### src/rtl/seconds_countdown_ctrl_pkg.sv
// Shared definitions for the seconds countdown controller and its display helpers.
// Holds the FSM state encoding, the two-digit BCD ceiling and default widths/limits.
package seconds_countdown_ctrl_pkg;

    localparam int unsigned BCD_MAX      = 99;
    localparam int unsigned CNT_W_DEF    = 8;
    localparam int unsigned WD_W_DEF     = 28;
    localparam int unsigned WD_LIMIT_DEF = 110_000_000;

    typedef enum logic [2:0] {
        ST_IDLE    = 3'd0,
        ST_ARM     = 3'd1,
        ST_WAIT_HI = 3'd2,
        ST_WAIT_LO = 3'd3,
        ST_HOLD    = 3'd4
    } state_e;

endpackage

### src/rtl/seconds_countdown_ctrl_if.sv
// Handshake between the countdown controller (initiator) and the 1-second one-shot timer.
//   tmr_start : 1-cycle arm strobe, initiator -> timer
//   tmr_done  : done level pulse (1..4 cycles), timer -> initiator
interface seconds_countdown_ctrl_if;

    logic tmr_start;
    logic tmr_done;

    modport master (output tmr_start, input tmr_done);
    modport slave  (input tmr_start, output tmr_done);

endinterface

### src/rtl/seconds_countdown_ctrl_bin2bcd_2digit.sv
// Combinational binary to two-digit BCD converter, usable by any 0..99 display.
// Inputs above 99 show as 99.
//   bin_i  : binary value
//   tens_c : tens digit
//   ones_c : ones digit
module bin2bcd_2digit
    import seconds_countdown_ctrl_pkg::*;
#(
    parameter int unsigned IN_W = 8
) (
    input  logic [IN_W-1:0] bin_i,
    output logic [3:0]      tens_c,
    output logic [3:0]      ones_c
);

    logic [IN_W-1:0] bin_sat;

    assign bin_sat = (bin_i > IN_W'(BCD_MAX)) ? IN_W'(BCD_MAX) : bin_i;
    assign tens_c  = 4'(bin_sat / IN_W'(10));
    assign ones_c  = 4'(bin_sat % IN_W'(10));

endmodule

### src/rtl/seconds_countdown_ctrl.sv
// Initiator side of the 1-second timer handshake: loads a seconds value, arms the
// one-shot timer, decrements once per completed second, re-arms until zero and then
// pulses expired. A watchdog flags a timer that never raises done.
//   clk, reset  : clock, synchronous active-high reset
//   load        : 1-cycle strobe, capture load_value (saturated to 99)
//   load_value  : seconds to count
//   pause       : level, hold at the next second boundary
//   tmr         : timer handshake (tmr_start out, tmr_done in)
//   secs_left   : remaining seconds, binary
//   bcd_tens/ones : remaining seconds, BCD (combinational from secs_left)
//   running     : high in ARM/WAIT_HI/WAIT_LO
//   expired     : 1-cycle pulse when the count reaches 0
//   timeout_err : sticky watchdog flag, cleared by reset or load
module seconds_countdown_ctrl
    import seconds_countdown_ctrl_pkg::*;
#(
    parameter int unsigned CNT_W    = CNT_W_DEF,
    parameter int unsigned WD_W     = WD_W_DEF,
    parameter int unsigned WD_LIMIT = WD_LIMIT_DEF
) (
    input  logic                      clk,
    input  logic                      reset,
    input  logic                      load,
    input  logic [CNT_W-1:0]          load_value,
    input  logic                      pause,
    seconds_countdown_ctrl_if.master  tmr,
    output logic [CNT_W-1:0]          secs_left,
    output logic [3:0]                bcd_tens,
    output logic [3:0]                bcd_ones,
    output logic                      running,
    output logic                      expired,
    output logic                      timeout_err
);

    state_e           state_q, state_d;
    logic [CNT_W-1:0] secs_q, secs_d;
    logic [WD_W-1:0]  wd_q, wd_d;
    logic             tmr_start_q, tmr_start_d;
    logic             running_q, running_d;
    logic             expired_q, expired_d;
    logic             timeout_err_q, timeout_err_d;

    logic [CNT_W-1:0] load_sat;
    logic [WD_W-1:0]  wd_inc;

    assign load_sat = (load_value > CNT_W'(BCD_MAX)) ? CNT_W'(BCD_MAX) : load_value;
    // Watchdog value including the current WAIT_HI cycle.
    assign wd_inc   = wd_q + WD_W'(1);

    // State and output registers.
    always_ff @(posedge clk) begin
        if (reset) begin
            state_q       <= ST_IDLE;
            secs_q        <= '0;
            wd_q          <= '0;
            tmr_start_q   <= 1'b0;
            running_q     <= 1'b0;
            expired_q     <= 1'b0;
            timeout_err_q <= 1'b0;
        end else begin
            state_q       <= state_d;
            secs_q        <= secs_d;
            wd_q          <= wd_d;
            tmr_start_q   <= tmr_start_d;
            running_q     <= running_d;
            expired_q     <= expired_d;
            timeout_err_q <= timeout_err_d;
        end
    end

    // Next-state, counter and watchdog logic.
    always_comb begin
        state_d       = state_q;
        secs_d        = secs_q;
        wd_d          = wd_q;
        expired_d     = 1'b0;
        timeout_err_d = timeout_err_q;

        if (load) begin
            // Load overrides everything, including a watchdog hit in the same cycle.
            secs_d        = load_sat;
            wd_d          = '0;
            timeout_err_d = 1'b0;
            if (load_sat == '0) begin
                expired_d = 1'b1;
                state_d   = ST_IDLE;
            end else if ((state_q != ST_IDLE) && tmr.tmr_done) begin
                // Timer still busy: wait for done to fall rather than arm it twice.
                state_d = ST_WAIT_LO;
            end else begin
                state_d = ST_ARM;
            end
        end else begin
            unique case (state_q)
                ST_IDLE: ;
                ST_ARM: begin
                    wd_d    = '0;
                    state_d = ST_WAIT_HI;
                end
                ST_WAIT_HI: begin
                    if (tmr.tmr_done) begin
                        if (secs_q != '0) begin
                            secs_d = secs_q - CNT_W'(1);
                        end
                        state_d = ST_WAIT_LO;
                    end else if (wd_inc == WD_W'(WD_LIMIT)) begin
                        timeout_err_d = 1'b1;
                        state_d       = ST_IDLE;
                    end else begin
                        wd_d = wd_inc;
                    end
                end
                ST_WAIT_LO: begin
                    if (!tmr.tmr_done) begin
                        if (secs_q == '0) begin
                            expired_d = 1'b1;
                            state_d   = ST_IDLE;
                        end else if (pause) begin
                            state_d = ST_HOLD;
                        end else begin
                            state_d = ST_ARM;
                        end
                    end
                end
                ST_HOLD: begin
                    if (!pause) begin
                        state_d = ST_ARM;
                    end
                end
                default: state_d = ST_IDLE;
            endcase
        end

        tmr_start_d = (state_d == ST_ARM);
        running_d   = (state_d == ST_ARM) || (state_d == ST_WAIT_HI) || (state_d == ST_WAIT_LO);
    end

    // Display digits follow the registered count.
    bin2bcd_2digit #(
        .IN_W (CNT_W)
    ) u_bcd (
        .bin_i  (secs_q),
        .tens_c (bcd_tens),
        .ones_c (bcd_ones)
    );

    assign tmr.tmr_start = tmr_start_q;
    assign secs_left     = secs_q;
    assign running       = running_q;
    assign expired       = expired_q;
    assign timeout_err   = timeout_err_q;

endmodule

### src/flat_wrapper.sv
// flat-port wrapper written by rule: the top's interface ports become plain ports
module seconds_countdown_ctrl_flat import seconds_countdown_ctrl_pkg::*;
#(
    parameter int unsigned CNT_W    = CNT_W_DEF,
    parameter int unsigned WD_W     = WD_W_DEF,
    parameter int unsigned WD_LIMIT = WD_LIMIT_DEF
)
  (clk, reset, load, load_value, pause, secs_left, bcd_tens, bcd_ones, running, expired, timeout_err, tmr_tmr_start, tmr_tmr_done);
  seconds_countdown_ctrl_if tmr_i ();
  input  logic clk;
  input  logic reset;
  input  logic load;
  input  logic [CNT_W-1:0] load_value;
  input  logic pause;
  output logic [CNT_W-1:0] secs_left;
  output logic [3:0] bcd_tens;
  output logic [3:0] bcd_ones;
  output logic running;
  output logic expired;
  output logic timeout_err;
  output wire logic [$bits(tmr_i.tmr_start)-1:0] tmr_tmr_start;
  input wire logic [$bits(tmr_i.tmr_done)-1:0] tmr_tmr_done;
  assign tmr_tmr_start = tmr_i.tmr_start;
  assign tmr_i.tmr_done = tmr_tmr_done;
  seconds_countdown_ctrl #(.CNT_W(CNT_W), .WD_W(WD_W), .WD_LIMIT(WD_LIMIT)) u_core (.clk(clk), .reset(reset), .load(load), .load_value(load_value), .pause(pause), .tmr(tmr_i), .secs_left(secs_left), .bcd_tens(bcd_tens), .bcd_ones(bcd_ones), .running(running), .expired(expired), .timeout_err(timeout_err));
endmodule
### config.mk
export PLATFORM = ihp-sg13g2
export DESIGN_NAME = seconds_countdown_ctrl_flat
export DESIGN_NICKNAME = d
export VERILOG_FILES = /design/src/rtl/seconds_countdown_ctrl_pkg.sv /design/src/rtl/seconds_countdown_ctrl_if.sv /design/src/rtl/seconds_countdown_ctrl_bin2bcd_2digit.sv /design/src/rtl/seconds_countdown_ctrl.sv /design/src/flat_wrapper.sv
export SDC_FILE = /design/constraint.sdc
export NUM_CORES = 1
export LEC_CHECK = 0
export ABC_CLOCK_PERIOD_IN_PS = 3000
export BUFFER_PORTS_ARGS = -buffer_cell sg13g2_buf_2
export CAP_MARGIN = 20
export CORE_ASPECT_RATIO = 2
export CORE_MARGIN = 22
export CORE_UTILIZATION = 40
export CTS_CLUSTER_DIAMETER = 120
export DETAILED_ROUTE_END_ITERATION = 16
export GPL_TIMING_DRIVEN = 1
export PLACE_DENSITY_LB_ADDON = 0.05
export RECOVER_POWER = 25
export SLEW_MARGIN = 0
export SYNTH_ARGS = -nofsm -noshare
export SYNTH_HDL_FRONTEND = slang
export SYNTH_SLANG_ARGS = --single-unit
### constraint.sdc
create_clock -name clk -period 3 [get_ports clk]
set_input_delay 0.15 -clock clk [delete_from_list [all_inputs] [get_ports clk]]
set_output_delay 0.15 -clock clk [all_outputs]
set_load 0.005 [all_outputs]
# Word-level counts from Yosys, hierarchy flattened

Index checks and enable logic that the tools add are counted.

Add/sub/neg operators: 2
Div/mod/pow operators: 2
$lt $le $gt $ge: 2
Eq/ne operators: 10
Multiplexer cells: 24
Bitwise logic cells: 1
Reduce and logical (&&, ||, !) cells: 16

Operators by type and width:

| kind                                                                             | number |
|---|---|
| 28-bit 2-to-1 mux                                                                | 2 |
| 28-bit case mux with 2 select lines                                              | 1 |
| 8-bit 2-to-1 mux                                                                 | 6 |
| 28-bit by 1-bit adder with 28-bit output (second input constant)                 | 1 |
| 28-bit by 27-bit equality test with 1-bit output (second input constant)         | 1 |
| 3-bit 2-to-1 mux                                                                 | 8 |
| 8-bit by 7-bit greater-than comparator with 1-bit output (second input constant) | 2 |
| 8-bit zero test                                                                  | 2 |
| 3-bit case mux with 5 select lines                                               | 1 |
| 3-bit by 2-bit equality test with 1-bit output (second input constant)           | 4 |
| 3-bit AND reduction                                                              | 3 |
| 8-bit by 4-bit divider with 8-bit output (second input constant)                 | 1 |
| 8-bit by 4-bit remainder unit with 8-bit output (second input constant)          | 1 |
| 2-bit nonzero test                                                               | 4 |
| 8-bit nonzero test                                                               | 1 |
| 8-bit by 1-bit subtractor with 8-bit output (second input constant)              | 1 |
| 3-bit by 1-bit equality test with 1-bit output (second input constant)           | 2 |
| 1-bit 2-to-1 mux                                                                 | 5 |
| 2-bit != test (second input constant)                                            | 2 |
| 3-bit equality test (second input constant)                                      | 1 |
| 3-bit zero test                                                                  | 1 |
| 3-bit nonzero test                                                               | 1 |
| 1-bit logical OR                                                                 | 2 |
| 2-bit 2-to-1 mux                                                                 | 1 |
| other kinds (3)                                                                  | 3 |

Register bits after elaboration: 43

# Depth between registers and ports, before layout

Gate-level depths: netlist of the first run.

Word-level depth: 9
Depth in mapped cells: 9

# By module

Synthesis of the first run repeated with hierarchy kept, for this count alone.

Cells, all modules: 425
Area, all modules: 5,858.4 sq um

By module, submodules not included:

| module                 | instances | cells an instance | area each (sq um) | seq. area each (sq um) |
|---|---|---|---|---|
| seconds_countdown_ctrl | 1         | 372               | 5,276.1           | 2,106.5 |
| bin2bcd_2digit         | 1         | 53                | 582.3             | 0.0 |

# Worst setup path after synthesis of the first run

No wires, ideal clock.

Path kind: register to register
Start point: reg u_core.wd_q[11]
End point: reg u_core.wd_q[22]
Library setup time: 129 ps
Arrival time: 1,521 ps
Required time: 2,871 ps
Slack: 1,350 ps
Stages on the path, launching flop included: 10
Path buffers: 2
Period minus slack after synthesis: 1,650 ps
Path through: dfrbpq_1 nand4_1 nor3_2 mux2_1 and4_1 buf_8 nor3_2 buf_8 nand4_1 a22oi_1

Longest elaborated chain between the ends: 4
Elaborated cells on any way between the ends: 7

Ends and longest elaborated chain:

| item                                                                                  | RTL line                      | source |
|---|---|---|
| start: declaration                                                                    | seconds_countdown_ctrl.sv:37  | `logic [WD_W-1:0] wd_q, wd_d;` |
| start signal: assignment                                                              | seconds_countdown_ctrl.sv:63  | `wd_q <= wd_d;` |
| 28-bit by 1-bit adder with 28-bit output (*)                                          | seconds_countdown_ctrl.sv:48  | `assign wd_inc = wd_q + WD_W'(1);` |
| 28-bit by 27-bit equality test with 1-bit output or 28-bit 2-to-1 mux (tied branches) | seconds_countdown_ctrl.sv:106 | `end else if (wd_inc == WD_W'(WD_LIMIT)) begin` |
| 2-bit != test (no line) or 28-bit 2-to-1 mux (tied branches)                          | --                            |  |
| 3-bit AND reduction (no line) or 28-bit case mux with 2 select lines (tied branches)  | --                            |  |

Every way passes the cells marked *; elsewhere a longest branch is shown, timed or not. The select of a mux whose other input is x is not followed.
A chain may end at the register's enable or synchronous reset.

# Worst setup path after layout of the first run

Start point: reg u_core.wd_q[1]
End point: reg u_core.wd_q[13]

The elaborated chain is that of the path after synthesis.

==> results of run 1 <==
## registers in the layout (all words and copies together), names as in the netlist
signal and flops:
u_core.running 1, u_core.wd_q 28, u_core.timeout_err 1, u_core.state_q 3
u_core.expired 1, u_core.tmr.tmr_start 1, u_core.secs_left 8
## routing by layer
metal | up-vias | wire length, µm | GRT usage
Metal2 | 1408 | 7300 | 0.195
Metal1 | 1574 | - | -
Metal4 | 0 | 690 | 0.000864
Metal3 | 84 | 4450 | 0.0802
Metal5 | - | 0 | 0
## cell usage after synthesis, types with 12 or more instances
master	instances
a21oi_1	31
nor3_1	20
and2_1	14
nand2_1	20
inv_1	27
a21o_1	12
nor2_1	31
nand3_1	16
dfrbpq_1	43
nand4_1	15
nor4_1	12
o21ai_1	51
## power by group
| group | internal (W) | switching [W] |
|---|---|---|
| combinational | 0.0000516 | 0.0000827 |
| clock | 0.000225 | 0.000152 |
| sequential | 0.000790 | 0.00000835 |
| total | 0.00107 | 0.000243 |
## cells by family after synthesis
group / Yosys count
AO/OA/AOI/OAI: 106
XOR/XNOR: 3
multiplexers: 10
flip-flops: 43
buffers and inverters: 42
AND/OR/NAND/NOR: 181
other: 1
## cell usage in the layout, fill, tap and decap left out
cell / n
o21ai_1: 51
inv_1: 32
nand3b_1: 6
nor3_1: 20
buf_1: 34
nand3_1: 16
a21o_1: 12
and3_1: 7
or2_1: 6
nor4_2: 3
dfrbpq_1: 43
or4_1: 2
and2_1: 14
buf_8: 9
and4_1: 6
nand4_1: 15
a21oi_1: 31
xnor2_1: 2
xor2_1: 1
or3_1: 3
buf_2: 18
nor2_1: 31
a21oi_2: 2
a221oi_1: 3
nor2b_1: 11
tiehi: 43
nand2b_1: 4
a22oi_1: 7
mux2_1: 10
nor2_2: 3
nor4_1: 12
nor3_2: 2
nand2_1: 20
## stage by stage
step | cells | hold slack, ns | worst slack (ns)
after detailed placement | 465 | 0.293 | 0.908
after global routing | 479 | 0.144 | 0.661
after floorplan | 428 | 0.253 | 1.35
final | 479 | 0.153 | 0.897
after global placement | 465 | 0.283 | 0.983
after CTS | 479 | 0.139 | 0.871
## final cells by class
| cell class | instances | area, µm² |
|---|---|---|
| Fill cell | 890 | 7180 |
| Multi-Input combinational cell | 300 | 3030 |
| Sequential cell | 43 | 2110 |
| Timing Repair Buffer | 52 | 410 |
| Tie cell | 43 | 312 |
| Clock buffer | 9 | 212 |
| Inverter | 27 | 147 |
| Clock inverter | 5 | 27.2 |
## worst paths after layout
kind	startpoint	to	slack [ns]
setup reg to reg	u_core.wd_q[1]	u_core.wd_q[13]	0.90
setup / recovery	u_core.wd_q[1]	u_core.wd_q[13]	0.90
hold reg to reg	u_core.timeout_err	u_core.timeout_err	0.30
hold / removal	reset	u_core.state_q[1]	0.15
==> reports/metrics.csv, run 1 <==
stage,metric,value,unit
logic_synthesis,sequential element share of the synthesized area,0.384,
floorplan,io pins,33,
critical_path,crit-path cells,nand4_1 > nor2_2 > and4_1 > nand4_1 > nand3_1 > buf_1 > buf_1 > o21ai_1 > a21o_1,
routing,Initial DRC Count,224,
floorplan,chip height,210,µm
floorplan,width of the die,127,µm
critical_path,WP data arrival,2.16,ns
cells_and_area,P&R area growth vs syn,13.8,%
floorplan,row cnt,43,
logic_synthesis,XOR/XNOR Fraction of Synth Area,0.00793,
placed_design,Placer Congestion,0.509,
placed_design,PortBufs,32,
global_routing,grt ovf,0,
floorplan,tap cells,0,
power,Worst VDD drop,1.99,mV
logic_synthesis,Synth area leader,dfrbpq_1,
cells_and_area,Util after Layout,0.465,
routing,drt total wl,12400,µm
power,Pleak,456,nW
timing,Final period util,0.701,
logic_synthesis,Post-synth top flop,dfrbpq_1,
logic_synthesis,"top cells by area, synth","dfrbpq_1 (38%), o21ai_1 (8.4%), a21oi_1 (5.1%)",
global_routing,first-pass GRT wire length,19200,µm
timing,unrepaired setup endpoints after global routing,false,
logic_synthesis,post-synthesis compound-gate area fraction,0.190,
run,number of max-cap violations,0,
clocking,CTS tree,built,
cells_and_area,fraction of layout cells with a size suffix above 1,0.0772,
clocking,CTS Buf Count,9,
global_routing,vias in the first global route,2877,
critical_path,largest fanout on the critical path,8,
critical_path,crit path max-delay cell type,nand4_1,
timing,setup TNS,0,ns
power,total power,0.00131,W
routing,post-route ant nets,0,
clocking,"Reg clk slew, reported paths",0.03,ns
logic_synthesis,simple-gate share of the synthesized area,0.320,
critical_path,Startpoint Class,flip-flop,
logic_synthesis,post-synthesis mux area share,0.0331,
clocking,hold buffer count at cts,0,
clocking,post-CTS setup buffers,0,
timing,Fin Clk Skew,0.00644,ns
clocking,CTS root buf,buf_8,
power,pwr dens,210,nW/µm²
min_path,Worst Hold Depth,2,
timing,fin crit period,2.10,ns
timing,worst-margin pin slew,0.381,ns
cells_and_area,Final nets,489,
clocking,H-tree levels,3,
timing,max-fanout violation count,0,
clocking,Skew-Pair Late Insertion Delay,0.18,ns
routing,# DRC,0,
timing,Hold Fails Final Rpt,0,
critical_path,CP required,3.06,ns
clocking,CTS Buffer Depth,2,
routing,vias after detailed routing,3066,
placed_design,placed instance area,6030,µm²
timing,Final setup viols,0,
logic_synthesis,Seq cells post-synth,43,
routing,Vias/cell,6.40,
critical_path,Worst path depth,9,
logic_synthesis,Synth Area per Inst,14.2,µm²
global_routing,largest net degree at the start of global routing,9,
logic_synthesis,synth warn,1,
timing,Peak Freq,476,MHz
critical_path,CP Capture Type,flip-flop,
global_routing,All-Layer GR Usage,0.0658,
logic_synthesis,share of the synthesized area in the top cell type,0.384,
logic_synthesis,largest family of logic cells by synthesized area,simple AND/OR/NAND/NOR gates,
global_routing,initial antenna violation count,0,
placed_design,dpl hpwl,10100,µm
timing,final slew viol count,0,
logic_synthesis,cell count after synthesis,386,
floorplan,Initial Util,0.409,
critical_path,"CP delay by family, top",simple AND/OR/NAND/NOR gates,
floorplan,die area,26600,µm²
logic_synthesis,synthesized cell area,5490,µm²
cells_and_area,# diodes,0,
timing,relative slew slack,0.848,
critical_path,delay of the slowest critical-path stage,0.36,ns
critical_path,worst r2r path cells,9,
critical_path,critical path buffer and inverter count,2,
cells_and_area,design area,6240,µm²
clocking,Sink Count,43,
status,run status,completed,
logic_synthesis,count of different cell masters after synthesis,34,
critical_path,Crit Path Class,reg2reg,
floorplan,core region area,13400,µm²
routing,DR WL/cell,26.0,µm
routing,drt pass-1 iters,4,
min_path,Hold Crit Class,in2reg,
clocking,cts repair resizes,0,
(Power assumes the default switching activity.)
==> inputs of run 2 (changes only) <==
--- a/config.mk
+++ b/config.mk
@@ -5,7 +5,7 @@
 export SDC_FILE = /design/constraint.sdc
 export NUM_CORES = 1
 export LEC_CHECK = 0
-export ABC_CLOCK_PERIOD_IN_PS = 3000
+export ABC_CLOCK_PERIOD_IN_PS = 1700
 export BUFFER_PORTS_ARGS = -buffer_cell sg13g2_buf_2
 export CAP_MARGIN = 20
 export CORE_ASPECT_RATIO = 2
==> constraint.sdc (replaced) <==
create_clock -name clk -period 1.7 [get_ports clk]
set_input_delay 0.085 -clock clk [delete_from_list [all_inputs] [get_ports clk]]
set_output_delay 0.085 -clock clk [all_outputs]
set_load 0.005 [all_outputs]
==> reports/metrics.csv, run 2 (synthesis results as in run 1) <==
stage,metric,value,unit,change
status,run status,completed,,
placed_design,Placer Congestion,0.515,,+1.0%
placed_design,dpl hpwl,10400,µm,+2.7%
cells_and_area,"most common cell after layout, fill and taps aside",buf_1,,
critical_path,largest fanout on the critical path,6,,-2
placed_design,PortBufs,32,,unchanged
min_path,Worst Hold Depth,3,,+1
cells_and_area,P&R area growth vs syn,21.1,%,
placed_design,DP Worst Slack,0.0383,ns,-0.869 ns
clocking,CTS Buf Count,9,,unchanged
timing,final slew viol count,0,,unchanged
critical_path,WP data arrival,1.66,ns,-0.50 ns
timing,Final setup viols,0,,unchanged
timing,Fin Clk Skew,0.00210,ns,-0.00434 ns
floorplan,core region area,13400,µm²,unchanged
critical_path,CP required,1.75,ns,-1.31 ns
floorplan,tap cells,0,,unchanged
routing,# DRC,0,,unchanged
critical_path,Crit Path Class,reg2reg,,
timing,fin crit period,1.60,ns,-0.501 ns
global_routing,All-Layer GR Usage,0.0672,,+0.00141
floorplan,chip height,210,µm,unchanged
routing,post-route ant nets,0,,unchanged
timing,Final period util,0.942,,+0.241
cells_and_area,largest register by flop count,u_core.wd_q,,
clocking,CTS tree,built,,
clocking,CTS Buffer Depth,2,,unchanged
routing,drt pass-1 iters,4,,unchanged
cells_and_area,Final nets,528,,+8.0%
timing,Hold Fails Final Rpt,0,,unchanged
clocking,CTS root buf,buf_8,,
floorplan,die area,26600,µm²,unchanged
power,Pleak,440,nW,-3.7%
critical_path,Startpoint Class,flip-flop,,
cells_and_area,max reg flops,28,,unchanged
floorplan,io pins,33,,unchanged
timing,worst setup margin,0.0983,ns,-0.799 ns
routing,vias after detailed routing,3221,,+5.1%
power,pwr dens,349,nW/µm²,+66%
clocking,Skew-Pair Late Insertion Delay,0.17,ns,about the same
global_routing,grt ovf,0,,unchanged
cells_and_area,fraction of layout cells with a size suffix above 1,0.114,,+0.0367
critical_path,CP Capture Type,flip-flop,,
global_routing,vias in the first global route,3040,,+5.7%
critical_path,worst r2r path cells,9,,unchanged
routing,Vias/cell,6.22,,-2.9%
timing,max-fanout violation count,0,,unchanged
clocking,"Reg clk slew, reported paths",0.03,ns,about the same
min_path,Hold Crit Class,in2reg,,
routing,DR WL/cell,24.3,µm,-6.4%
timing,unrepaired setup endpoints after global routing,false,,
global_routing,first-pass GRT wire length,19900,µm,+3.3%
run,number of max-cap violations,0,,unchanged
global_routing,initial antenna violation count,0,,unchanged
timing,Peak Freq,624,MHz,+31%
cells_and_area,most frequent cells in the layout,"buf_1 (56), o21ai_1 (51), tiehi (43)",,
floorplan,width of the die,127,µm,unchanged
routing,Initial DRC Count,245,,+9.4%
global_routing,largest net degree at the start of global routing,9,,unchanged
floorplan,row cnt,43,,unchanged
routing,drt total wl,12600,µm,+1.2%
clocking,H-tree levels,3,,unchanged
power,Worst VDD drop,4.15,mV,+110%
clocking,Sink Count,43,,unchanged
timing,relative slew slack,0.884,,+0.0361
floorplan,Initial Util,0.409,,unchanged
timing,setup TNS,0,ns,unchanged
cells_and_area,# diodes,0,,unchanged
timing,worst-margin pin slew,0.290,ns,-0.0906 ns
[run 2: changes by cell type in the layout (fill, tap and decap cells not counted)]
cell,delta
buf_2,+10
buf_1,+22
nor4_2,+1
nor2b_2,+1
nor3_1,-1
nor2b_1,-1
buf_4,+4
buf_8,+3
dfrbpq_1,-2
nor4_1,-1
nor3_2,+1
dfrbpq_2,+2
[run 2: path summary, 6_finish.rpt]
kind	end	from	slack, ns
worst min-delay path	u_core.state_q[2]	pause	0.1
worst min register to register	u_core.timeout_err	u_core.timeout_err	0.30
worst max register to register	u_core.wd_q[16]	u_core.wd_q[8]	0.1
worst max-delay path	u_core.wd_q[16]	u_core.wd_q[8]	0.1
[run 2: critical path, cell delays in order (launching register included)]
cell	delay, ns
dfrbpq_1	0.18
buf_1	0.12
nand4_1	0.21
nor4_2	0.19
mux2_1	0.20
and4_1	0.10
nor2_2	0.15
buf_2	0.16
o21ai_1	0.07
mux2_1	0.12
[run 2: where the power goes]
| group | total [W] | switching (W) | internal [W] |
|---|---|---|---|
| clock network | 0.000657 | 0.000259 | 0.000397 |
| registers | 0.00141 | 0.0000152 | 0.00140 |
| logic | 0.000250 | 0.000149 | 0.000101 |
| total | 0.00232 | 0.000423 | 0.00189 |
[run 2: stage by stage]
step	total power [W]	hold slack (ns)	instance area, µm²	utilization	cells
finish	0.00232	0.0991	6650	0.495	518
floorplan	0.00157	0.188	5790	-	428
global placement	0.00167	0.284	6350	0.473	500
global route	0.00241	0.0942	6650	0.495	518
CTS	0.00234	0.0844	6590	0.491	514
detailed placement	0.00167	0.279	6350	0.473	500
[run 2: repair_timing]
item / 4_1_cts / 5_1_grt
resized for setup: 0 / 7
endpoints found under the setup margin: 0 / 22
hold buffers: 0 / 0
setup buffers: 0 / 4
[run 2: cell type report]
class                      count  area, µm²
multi-input combinational    300       3050
timing repair buffer          91        789
fill                         858       6770
inverter                      27        147
sequential                    43       2110
clock inverter                 5       27.2
clock buffer                   9        212
tie                           43        312
[run 2: per-layer routing]
layer	vias up	wire length [µm]	global-route usage
Metal5	-	0	0
Metal4	0	672	0
Metal3	99	4480	0.0820
Metal2	1473	7440	0.200
Metal1	1649	-	-
==> inputs of run 3 (changes only) <==
--- a/config.mk
+++ b/config.mk
@@ -16,6 +16,7 @@
 export GPL_TIMING_DRIVEN = 1
 export PLACE_DENSITY_LB_ADDON = 0.05
 export RECOVER_POWER = 25
+export REMOVE_ABC_BUFFERS = 1
 export SLEW_MARGIN = 0
 export SYNTH_ARGS = -nofsm -noshare
 export SYNTH_HDL_FRONTEND = slang
==> reports/metrics.csv, run 3 (synthesis results as in run 1) <==
stage,metric,value,unit,change
status,run status,completed,,
floorplan,core region area,13400,µm²,unchanged
cells_and_area,fraction of layout cells with a size suffix above 1,0.131,,+0.0172
critical_path,worst r2r path cells,9,,unchanged
routing,# DRC,0,,unchanged
floorplan,row cnt,43,,unchanged
placed_design,dpl hpwl,11100,µm,+6.9%
global_routing,vias in the first global route,3023,,-0.56%
cells_and_area,P&R area growth vs syn,23.9,%,
critical_path,largest fanout on the critical path,5,,-1
global_routing,All-Layer GR Usage,0.0709,,+0.00370
routing,Vias/cell,6.37,,+2.5%
timing,Final setup viols,0,,unchanged
min_path,hold path endpoint,u_core.state_q[2],,
timing,relative slew slack,0.897,,+0.0123
cells_and_area,most frequent cells in the layout,"buf_1 (66), o21ai_1 (51), tiehi (43)",,
timing,Peak Freq,626,MHz,+0.32%
timing,fin crit period,1.60,ns,-0.00508 ns
placed_design,placed instance area,6390,µm²,+0.57%
global_routing,grt ovf,0,,unchanged
routing,DR WL/cell,25.5,µm,+4.8%
cells_and_area,Final nets,544,,+3.0%
clocking,CTS tree,built,,
critical_path,Startpoint Class,flip-flop,,
routing,vias after detailed routing,3402,,+5.6%
clocking,Skew-Pair Late Insertion Delay,0.18,ns,about the same
timing,Fin Clk Skew,0.00355,ns,+0.00144 ns
global_routing,initial antenna violation count,0,,unchanged
timing,max-fanout violation count,0,,unchanged
floorplan,Initial Util,0.409,,unchanged
critical_path,CP required,1.75,ns,about the same
min_path,Hold Crit Class,in2reg,,
timing,Hold Fails Final Rpt,0,,unchanged
floorplan,io pins,33,,unchanged
critical_path,Crit. Startpoint,u_core.wd_q[13],,
floorplan,tap cells,0,,unchanged
routing,Initial DRC Count,298,,+22%
cells_and_area,design area,6800,µm²,+2.3%
timing,final slew viol count,0,,unchanged
clocking,hold buffer count at cts,0,,unchanged
clocking,"Reg clk slew, reported paths",0.03,ns,about the same
placed_design,Placer Congestion,0.493,,-4.1%
run,number of max-cap violations,0,,unchanged
critical_path,WP data arrival,1.65,ns,about the same
min_path,hold_sp,pause,,
clocking,H-tree levels,3,,unchanged
routing,drt pass-1 iters,4,,unchanged
timing,Hold Slack,0.101,ns,+0.00209 ns
cells_and_area,"most common cell after layout, fill and taps aside",buf_1,,
placed_design,PortBufs,32,,unchanged
global_routing,first-pass GRT wire length,20600,µm,+3.7%
critical_path,R2R setup slack,0.10,ns,about the same
critical_path,CP Capture Type,flip-flop,,
power,pwr dens,343,nW/µm²,-1.6%
clocking,CTS Buffer Depth,2,,unchanged
min_path,Worst Hold Depth,3,,unchanged
timing,Final period util,0.939,,-0.00299
floorplan,width of the die,127,µm,unchanged
timing,setup TNS,0,ns,unchanged
placed_design,placed cell count,503,,+0.60%
cells_and_area,Fillers,862,,+0.47%
cells_and_area,area of the multi-input gates,3060,µm²,+0.42%
global_routing,largest net degree at the start of global routing,9,,unchanged
timing,worst setup margin,0.103,ns,+0.00508 ns
clocking,CTS Buf Count,9,,unchanged
critical_path,Critical R2R Launch,u_core.wd_q[13],,
timing,worst-margin pin slew,0.259,ns,-0.0308 ns
cells_and_area,max reg flops,28,,unchanged
clocking,CTS root buf,buf_8,,
critical_path,Crit Path Class,reg2reg,,
cells_and_area,Reg area,2110,µm²,+0.17%
critical_path,RR Endpoint,u_core.wd_q[26],,
power,Worst VDD drop,3.63,mV,-12%
power,Pleak,428,nW,-2.6%
cells_and_area,# diodes,0,,unchanged
cells_and_area,largest register by flop count,u_core.wd_q,,
floorplan,die area,26600,µm²,unchanged
clocking,Sink Count,43,,unchanged
cells_and_area,Finished Layout Cells,534,,+3.1%
floorplan,chip height,210,µm,unchanged
routing,post-route ant nets,0,,unchanged
routing,drt total wl,13600,µm,+8.1%
placed_design,DP Worst Slack,-0.0316,ns,-0.0699 ns
[run 3: cell count changes in the layout (fill, tap and decap cells not counted)]
cell and delta:
nor2b_2 +1, nand2b_1 -1, dfrbpq_1 -2, dfrbpq_2 +2, buf_8 +1, buf_1 +10, nor2b_1 -1, buf_4 -1
nor2_2 +1, buf_2 +6, nand2b_2 +1, nor2_1 -1
[run 3: how the worst max path moves through the flow]
| stage | endpoint | slack [ns] |
|---|---|---|
| finish | u_core.wd_q[26] | 0.10 |
| CTS | bcd_ones[1] | 0.03 |
| detailed placement | u_core.wd_q[4] | -0.03 |
| floorplan | u_core.wd_q[20] | -0.06 |
| global route | u_core.wd_q[26] | -0.02 |
| global placement | u_core.wd_q[4] | -0.05 |
[run 3: layer usage]
metal   wire length [µm]  share of wire  GRT usage  vias up
Metal1                 -              -          -     1683
Metal2              7980           0.59      0.219     1558
Metal3              4460           0.33     0.0782      158
Metal4              1140          0.084    0.00276        3
Metal5                19         0.0014          0        -
[run 3: layout make-up]
cell class | count | share of cell area
Clock inverter | 5 | 0.00400
Tie cell | 43 | 0.0459
Sequential cell | 43 | 0.311
Clock buffer | 9 | 0.0312
Multi-Input combinational cell | 300 | 0.450
Timing Repair Buffer | 107 | 0.136
Inverter | 27 | 0.0216
[run 3: what timing repair did]
| item | 4_1_cts | 5_1_grt |
|---|---|---|
| endpoints found under the setup margin | 4 | 22 |
| resized for setup | 1 | 13 |
| setup buffers | 1 | 16 |
| pin swaps | 0 | 11 |
[run 3: power by group]
| group | internal, W | switching, W |
|---|---|---|
| Clock | 0.000397 | 0.000265 |
| Combinational | 0.000105 | 0.000154 |
| Sequential | 0.00140 | 0.0000145 |
| Total | 0.00190 | 0.000434 |
[run 3: worst max-delay path, cell delays in order (launching register included)]
cell,delay (ns)
dfrbpq_1,0.22
nand3_1,0.11
buf_4,0.11
buf_1,0.10
nor4_2,0.23
and3_1,0.19
nand4_1,0.20
and2_1,0.14
o21ai_1,0.11
o21ai_1,0.07
[run 3: stage by stage]
stage	util	power (W)
6_report	0.507	0.00233
5_1_grt	0.507	0.00242
4_1_cts	0.495	0.00235
3_5_place_dp	0.476	0.00168
3_3_place_gp	0.476	0.00167
2_1_floorplan	-	0.00156
